**config.mk**
```make
export PLATFORM = ihp-sg13g2
export DESIGN_NAME = fifo_uart_tx
export DESIGN_NICKNAME = d
export VERILOG_FILES = /design/src/rtl/fifo_uart_pkg.sv /design/src/rtl/uart_baud_counter.sv /design/src/rtl/fifo_uart_tx.sv
export SDC_FILE = /design/constraint.sdc
export NUM_CORES = 1
export LEC_CHECK = 0
export ABC_AREA = 1
export BUFFER_PORTS_ARGS = -buffer_cell sg13g2_buf_2
export CAP_MARGIN = 20
export CORE_AREA = 22 22 85 88
export DETAILED_ROUTE_END_ITERATION = 6
export DIE_AREA = 0 0 107 110
export MAX_ROUTING_LAYER = Metal4
export PLACE_DENSITY = 0.66
export SETUP_SLACK_MARGIN = 0.3
export SLEW_MARGIN = 10
export SYNTH_ARGS = -nofsm -noshare
export SYNTH_HDL_FRONTEND = slang
export SYNTH_SLANG_ARGS = --single-unit
```
**constraint.sdc**
```tcl
create_clock -name clk -period 1.09 [get_ports clk]
set_input_delay 0.109 -clock clk [delete_from_list [all_inputs] [get_ports clk]]
set_output_delay 0.109 -clock clk [all_outputs]
set_load 0.005 [all_outputs]
```
**src/rtl/fifo_uart_pkg.sv**
```systemverilog
// Shared types and line levels for the FIFO-fed UART transmitter.
package fifo_uart_pkg;

  typedef enum logic [2:0] {
    IDLE,
    START,
    DATA,
    PARITY,
    STOP
  } tx_state_t;

  localparam logic START_LEVEL = 1'b0;
  localparam logic STOP_LEVEL  = 1'b1;
  localparam logic IDLE_LEVEL  = 1'b1;

endpackage

```
**src/rtl/uart_baud_counter.sv**
```systemverilog
// Bit-period timer: counts CLKS_PER_BIT cycles per serial bit while running,
// reloading on clear so a new frame always starts on a fresh bit boundary.
module uart_baud_counter #(
  parameter int CLKS_PER_BIT = 16
) (
  input  logic clk,
  input  logic rst,
  input  logic clear,
  input  logic run,
  output logic bit_tick,
  output logic pre_tick
);

  localparam int CW = $clog2(CLKS_PER_BIT);
  localparam logic [CW-1:0] LAST     = CW'(CLKS_PER_BIT - 1);
  localparam logic [CW-1:0] PRE_LAST = CW'(CLKS_PER_BIT - 2);

  logic [CW-1:0] count;

  // NOTE: sequential state uses non-blocking assignments so every flop
  // samples pre-edge values, independent of process evaluation order.
  always_ff @(posedge clk or posedge rst) begin
    if (rst) begin
      count <= '0;
    end else if (clear) begin
      count <= '0;
    end else if (run) begin
      count <= (count == LAST) ? '0 : count + CW'(1);
    end
  end

  assign bit_tick = run && (count == LAST);
  // One cycle early, so registered outputs can line up with the last cycle.
  assign pre_tick = run && (count == PRE_LAST);

endmodule

```
**src/rtl/fifo_uart_tx.sv**
```systemverilog
// Drains a show-ahead FIFO one word per frame and shifts it out as
// start, LSB-first data, optional even parity and stop.
module fifo_uart_tx
  import fifo_uart_pkg::*;
#(
  parameter int DATA_WIDTH   = 6,
  parameter int CLKS_PER_BIT = 16,
  parameter int PARITY_EN    = 1
) (
  input  logic                  clk,
  input  logic                  rst,
  input  logic [DATA_WIDTH-1:0] fifo_data,
  input  logic                  fifo_empty,
  output logic                  fifo_read_enable,
  input  logic                  tx_enable,
  output logic                  tx_serial,
  output logic                  tx_busy,
  output logic                  frame_done
);

  localparam int BIT_W = (DATA_WIDTH > 1) ? $clog2(DATA_WIDTH) : 1;
  localparam logic [BIT_W-1:0] LAST_BIT = BIT_W'(DATA_WIDTH - 1);

  tx_state_t             state, state_next;
  logic [DATA_WIDTH-1:0] shift_reg, shift_next;
  logic [BIT_W-1:0]      bit_cnt, bit_cnt_next;
  logic                  parity_bit, parity_next;
  logic                  line_next;
  logic                  bit_tick, pre_tick;
  logic                  pop;

  uart_baud_counter #(
    .CLKS_PER_BIT(CLKS_PER_BIT)
  ) u_baud (
    .clk      (clk),
    .rst      (rst),
    .clear    (pop),
    .run      (state != IDLE),
    .bit_tick (bit_tick),
    .pre_tick (pre_tick)
  );

  // Pops are only evaluated when idle or in the final stop cycle; reset gates
  // them so a held reset never drains the FIFO.
  assign pop = !rst && tx_enable && !fifo_empty &&
               ((state == IDLE) || ((state == STOP) && bit_tick));
  assign fifo_read_enable = pop;

  // NOTE: every output of this block gets a default first, so no path can
  // leave a value unassigned and infer a latch.
  always_comb begin
    state_next   = state;
    shift_next   = shift_reg;
    bit_cnt_next = bit_cnt;
    parity_next  = parity_bit;
    line_next    = IDLE_LEVEL;

    case (state)
      IDLE: begin
        if (pop) begin
          state_next   = START;
          shift_next   = fifo_data;
          parity_next  = ^fifo_data;
          bit_cnt_next = '0;
        end
      end
      START: begin
        if (bit_tick) state_next = DATA;
      end
      DATA: begin
        if (bit_tick) begin
          shift_next = shift_reg >> 1;
          if (bit_cnt == LAST_BIT) begin
            bit_cnt_next = '0;
            state_next   = (PARITY_EN != 0) ? PARITY : STOP;
          end else begin
            bit_cnt_next = bit_cnt + BIT_W'(1);
          end
        end
      end
      PARITY: begin
        if (bit_tick) state_next = STOP;
      end
      STOP: begin
        if (bit_tick) begin
          if (pop) begin
            state_next   = START;
            shift_next   = fifo_data;
            parity_next  = ^fifo_data;
            bit_cnt_next = '0;
          end else begin
            state_next = IDLE;
          end
        end
      end
      default: state_next = IDLE;
    endcase

    // The line is registered from the state being entered.
    case (state_next)
      START:   line_next = START_LEVEL;
      DATA:    line_next = shift_next[0];
      PARITY:  line_next = parity_next;
      STOP:    line_next = STOP_LEVEL;
      default: line_next = IDLE_LEVEL;
    endcase
  end

  always_ff @(posedge clk or posedge rst) begin
    if (rst) begin
      state      <= IDLE;
      shift_reg  <= '0;
      bit_cnt    <= '0;
      parity_bit <= 1'b0;
      tx_serial  <= IDLE_LEVEL;
      tx_busy    <= 1'b0;
      frame_done <= 1'b0;
    end else begin
      state      <= state_next;
      shift_reg  <= shift_next;
      bit_cnt    <= bit_cnt_next;
      parity_bit <= parity_next;
      tx_serial  <= line_next;
      tx_busy    <= (state_next != IDLE);
      frame_done <= (state == STOP) && pre_tick;
    end
  end

endmodule

```
==> results of run 1 <==
[metrics by stage]
stage / instances / hold WS (ns) / setup slack (ns) / util
after floorplan: 123 / 0.219 / 0.161 / -
after global placement: 141 / 0.277 / 0.0524 / 0.505
after detailed placement: 141 / 0.274 / 0.0384 / 0.505
after CTS: 167 / 0.124 / 0.104 / 0.564
after global routing: 181 / 0.129 / 0.0144 / 0.601
final: 181 / 0.122 / 0.0662 / 0.601
[power groups by stage]
stage                     sequential (W)  clock (W)  combinational, W
after floorplan                  0.00156          0          0.000479
after global placement           0.00158          0          0.000604
after detailed placement         0.00159          0          0.000622
after CTS                        0.00156   0.000275          0.000747
after global routing             0.00159   0.000300          0.000979
final                            0.00158   0.000266          0.000874
[final cells by class]
type	instances	area, sq um
fillers	214	1610
multi-input cells	74	787
clock buffers	7	59.9
flip-flops and latches	20	992
inverters	28	167
repair buffers	52	421
[layout by cell type, fill, tap and decap left out, types with 3 or more instances in the layout]
cell type / instances
nor2_1: 3
xor2_1: 3
dfrbpq_1: 13
nand2_1: 7
inv_2: 5
dfrbpq_2: 7
nor2_2: 10
a21oi_1: 3
nand2_2: 8
buf_1: 30
buf_2: 29
a22oi_1: 5
o21ai_1: 7
inv_1: 22
nand3_1: 8
nor3_2: 5
[routing by layer]
metal | up-vias | track usage
Metal1 | 521 | -
Metal2 | 445 | 0.104
Metal3 | 13 | 0.0666
Metal4 | 0 | 0
Metal5 | - | -
[tightest hold or removal path: stages]
cell     delay [ns]
buf_2          0.07
inv_1          0.03
o21ai_1        0.07
[kinds of logic after synthesis]
group	after synthesis	share of synthesized area
compound gates	17	0.0893
xor+xnor	5	0.0385
buf+inv	29	0.0962
flops	20	0.519
mux	1	0.00962
simple gates	51	0.247
[synth_stat cells]
cell type  number
a21oi_1         4
a221oi_1        1
a22oi_1         5
and2_1          2
buf_8           1
dfrbpq_1       20
inv_1          25
inv_2           3
mux2_1          1
nand2_1        13
nand2_2         2
nand2b_1        2
nand3_1         8
nand3b_1        1
nand4_1         1
nor2_1          6
nor2_2          7
nor2b_1         1
nor3_1          5
nor3_2          2
nor4_1          1
o21ai_1         7
xnor2_1         2
xor2_1          3
[timing repair]
item	CTS	global route
resized for setup	15	15
pin swaps	13	12
setup endpoints to repair	18	21
setup buffers	19	14
[path summary, 6_finish.rpt]
check | start | to | slack, ns | depth (start not counted)
worst max-delay path | u_baud.count[2]$_DFFE_PP0P_ | tx_serial$_DFF_PP1_ | 0.07 | 9
worst min-delay path | fifo_data[5] | shift_reg[5]$_DFFE_PP0P_ | 0.12 | 3
worst max register to register | u_baud.count[2]$_DFFE_PP0P_ | tx_serial$_DFF_PP1_ | 0.07 | 9
worst min register to register | shift_reg[2]$_DFFE_PP0P_ | shift_reg[2]$_DFFE_PP0P_ | 0.31 | 2
max in group asynchronous | rst | bit_cnt[0]$_DFFE_PP0P_ | 0.62 | 3
min in group asynchronous | rst | u_baud.count[0]$_DFFE_PP0P_ | 0.27 | 2
==> impl_metrics.csv, run 1 <==
group,metric,value,unit
sta,setup_viol,0,
clock_tree,clock_path_buffers,2,
global_route,grt_pass1_vias,1004,
clock_tree,cts.sinks,20,
die,fp.dieH,110,um
final_layout,largest_reg_flops,6,
run_status,status,"finished, final reports clean",
drt,metal4_length,68,um
setup_path,slowest_delay,0.20,ns
final_layout,diodes,0,
setup_path,worst-path-buf-inv,2,
synth,ys_ff_latch,20,
synth,synthTopCellsByArea,"dfrbpq_1, inv_1, nand2_1",
drt,wl_metal3,1470,um
die,start_util,0.467,
setup_path,critPathArrivalTime,1.11,ns
final_layout,syn_to_final_growth,28.7,%
setup_path,end_kind,"register",
power,power,0.00272,W
clock_tree,holdBufCountCts,0,
sta,finalMaxSlewViolations,0,
die,core,4040,sq um
power,power_leakage,116,nW
sta,grt_setup_unrepaired,"true",
sta,hold_viol_final,0,
synth,netlist_instances,123,
synth,yosys.cell_types.count,24,
setup_path,crit_chain,"nand2_2 > nor2_2 > buf_1 > buf_2 > nand2_2 > mux2_2 > nand3_1 > nand2_1 > nand2_1",
power,combPwrFrac,0.321,
sta,period_needed,1.02,ns
drt,vias,979,
clock_tree,clk_pin_slew,0.06,ns
setup_path,critPathTopFamily,"simple AND/OR/NAND/NOR gates",
power,p_sw_frac,0.271,
die,dieArea,11800,sq um
final_layout,fin_area,2430,sq um
sta,max_clock_freq,977,MHz
clock_tree,cts_made_buffers,5,
die,io_pins,14,
sta,worst_pin_slew,0.180,ns
setup_path,critPathSlowestCell,"dfrbpq_2",
drt,post_drt_via_cell_ratio,5.41,
placed_design,place.gp.congestion,0.580,
die,fp.dieW,107,um
synth,synth.top_cell.area_share,0.519,
die,taps,0,
drt,wl,3420,um
global_route,grt_overflow,0,
drt,drt_pass1_iterations,4,
setup_path,crit_fanout,4,
synth,syn-num-nets,133,
power,power_density,1120,nW/um^2
global_route,antenna_found_initial,0,
sta,relSlewSlack,0.928,
synth,syn_area,1890,sq um
clock_tree,tritoncts,"done",
flow_run,maxCapViolCount,0,
placed_design,io_buffers,13,
synth,synth_top_area_cell,"dfrbpq_1",
drt,wl_per_cell,18.9,um
drt,drc_errors,0,
final_layout,fin_nets,191,
global_route,grt.total_usage,0.0576,
global_route,grt_max_degree,9,
drt,top_layer_used,"Metal4",
die,num_rows,17,
drt,drt_iter0_drc,69,
min_path,hold_path_class,"in -> reg",
drt,drtAntennaViolNets,0,
power,cellInternalPower,0.00198,W
setup_path,crit_type,"reg -> reg",
sta,drv_fanout,0,
clock_tree,cts_root_buf,"buf_2",
global_route,grt_first_pass_wirelength,5240,um
clock_tree,htreeDepth,2,
sta,period_share,0.939,
synth,syn_area_per_cell,15.3,sq um
power,p_seq_frac,0.581,
setup_path,cp-start-kind,"register",
synth,yosysSeqAreaShare,0.519,
final_layout,drive_gt1_frac,0.370,
drt,wl_metal2,1880,um
power,p_clk_frac,0.098,
power,ir_worst_vdd,8.13,mV
synth,synth_warnings,1,
sta,fin_tns_setup,0,ns
setup_path,crit_required,1.18,ns
power,switchingPower,0.000738,W
placed_design,place_area,2040,sq um
clock_tree,insertion_delay,0.20,ns
sta,fin_skew,0.00535,ns
placed_design,hpwl,2310,um
Power figures use the tool's default switching activity.
==> run 2: changes to the inputs <==
CORE_AREA = default   (was 22 22 85 88)
CORE_MARGIN = 22   (was default)
CORE_UTILIZATION = 35   (was default)
DIE_AREA = default   (was 0 0 107 110)
PLACE_DENSITY = 0.49   (was 0.66)
==> impl_metrics.csv, run 2 (same netlist as run 1, synthesis figures left out) <==
group,metric,value,unit
die,fp.dieH,117,um
drt,vias,950,
final_layout,multi_input_area,753,sq um
drt,metal4_length,65,um
die,io_pins,14,
setup_path,crit_chain,"nand2_2 > nor2_2 > nor2_2 > nor2_2 > buf_8 > nor2_2 > nor2_2 > nor2_1 > nor2_2 > and2_1",
drt,drtAntennaViolNets,0,
die,core,5240,sq um
final_layout,syn_to_final_growth,23.5,%
setup_path,critPathTopFamily,"simple AND/OR/NAND/NOR gates",
die,dieArea,13800,sq um
clock_tree,htreeDepth,2,
final_layout,diodes,0,
final_layout,fin_nets,178,
drt,wl,3340,um
clock_tree,clk_pin_slew,0.04,ns
drt,drt_pass1_iterations,4,
sta,layout_setup_ws,0.0888,ns
flow_run,maxCapViolCount,0,
placed_design,io_buffers,13,
sta,relSlewSlack,0.931,
clock_tree,clock_path_buffers,2,
sta,finalMaxSlewViolations,0,
die,num_rows,19,
drt,post_drt_via_cell_ratio,5.65,
placed_design,placed_cells,143,
die,taps,0,
sta,worst_pin_slew,0.172,ns
drt,drc_errors,0,
die,start_util,0.360,
setup_path,critPathArrivalTime,1.08,ns
global_route,grt_first_pass_wirelength,5400,um
run_status,status,"finished, final reports clean",
final_layout,largest_reg_flops,6,
clock_tree,cts_made_buffers,5,
setup_path,worst-path-buf-inv,1,
sta,fin_skew,0.00380,ns
drt,wl_metal3,1500,um
drt,drt_iter0_drc,39,
setup_path,crit_fanout,6,
global_route,grt.total_usage,0.0501,
final_layout,final_cell_mix,"inv_1, buf_2, buf_1",
clock_tree,cts_root_buf,"buf_4",
clock_tree,holdBufCountCts,0,
drt,wl_metal2,1770,um
final_layout,layout_commonest_cell,"inv_1",
placed_design,dp_slack,0.0595,ns
sta,drv_fanout,0,
power,power_density,1150,nW/um^2
sta,period_needed,1.00,ns
power,ir_worst_vdd,8.17,mV
drt,wl_per_cell,19.9,um
final_layout,stdcell_count,168,
setup_path,crit_type,"reg -> reg",
clock_tree,insertion_delay,0.19,ns
sta,setup_viol,0,
sta,hold_ws,0.118,ns
setup_path,crit_required,1.17,ns
global_route,grt_max_degree,9,
global_route,antenna_found_initial,0,
sta,period_share,0.919,
placed_design,hpwl,2370,um
setup_path,cp-start-kind,"register",
sta,grt_setup_unrepaired,"true",
placed_design,place.gp.congestion,0.624,
global_route,grt_pass1_vias,961,
clock_tree,tritoncts,"done",
die,fp.dieW,117,um
final_layout,nFillCells,333,
power,power_leakage,191,nW
drt,top_layer_used,"Metal4",
setup_path,crit_top_cell,"nor2_2",
final_layout,regArea,991,sq um
sta,fin_tns_setup,0,ns
min_path,hold_path_class,"in -> reg",
setup_path,critPathSlowestCell,"dfrbpq_1",
sta,hold_viol_final,0,
final_layout,drive_gt1_frac,0.333,
power,power,0.00268,W
clock_tree,cts.sinks,20,
setup_path,end_kind,"register",
global_route,grt_overflow,0,
sta,max_clock_freq,999,MHz
setup_path,slowest_delay,0.19,ns
==> run 2: cell count changes in the layout (fill, tap and decap cells not counted), moves of 2 or more <==
cell     change
buf_2        -8
nor2_1       +2
nor3_1       +2
buf_1       -11
nand2_1      +2
nor3_2       -2
buf_4        +5
nand2_2      -2
nor2_2       -2
==> run 2: final timing paths <==
kind	endpoint	startpoint	slack, ns	depth (start not counted)
setup / recovery	bit_cnt[1]$_DFFE_PP0P_	u_baud.count[3]$_DFFE_PP0P_	0.09	10
hold reg to reg	u_baud.count[1]$_DFFE_PP0P_	u_baud.count[1]$_DFFE_PP0P_	0.31	2
max in group asynchronous	shift_reg[0]$_DFF_PP0_	rst	0.65	3
setup reg to reg	bit_cnt[1]$_DFFE_PP0P_	u_baud.count[3]$_DFFE_PP0P_	0.09	10
min in group asynchronous	state[1]$_DFF_PP0_	rst	0.23	2
hold / removal	shift_reg[5]$_DFFE_PP0P_	fifo_data[5]	0.12	3
==> run 2: metrics by stage <==
step / cell area (sq um) / util
after floorplan: 1900 / -
after CTS: 2260 / 0.432
after global placement: 2050 / 0.392
final: 2330 / 0.445
after detailed placement: 2050 / 0.392
after global routing: 2330 / 0.445
==> run 2: cell type report <==
type,instances,share of cell area
clock buffer,7,0.0374
inverter,28,0.0693
multi-input combinational,74,0.323
timing repair buffer,39,0.145
sequential,20,0.425
==> run 2: per-layer routing <==
| layer | up-vias | global-route usage |
|---|---|---|
| Metal1 | 502 | - |
| Metal2 | 428 | 0.0869 |
| Metal3 | 20 | 0.0599 |
| Metal4 | 0 | 0 |
| Metal5 | - | - |
==> run 2: power breakdown <==
group,internal [W],total (W),switching (W)
sequential,0.00147,0.00159,0.000120
combinational,0.000335,0.000738,0.000403
clock,0.000189,0.000355,0.000166
==> run 2: worst reg2reg max path: stages, from the launching register on <==
cell	delay (ns)
dfrbpq_1	0.19
nand2_2	0.07
nor2_2	0.12
nor2_2	0.05
nor2_2	0.08
buf_8	0.10
nor2_2	0.04
nor2_2	0.08
nor2_1	0.05
nor2_2	0.04
and2_1	0.08
==> run 2: repair_timing <==
| item | in CTS | in global routing |
|---|---|---|
| gates resized for setup | 8 | 9 |
| setup buffers | 12 | 6 |
| pin swaps | 5 | 11 |
| endpoints found under the setup margin | 20 | 21 |
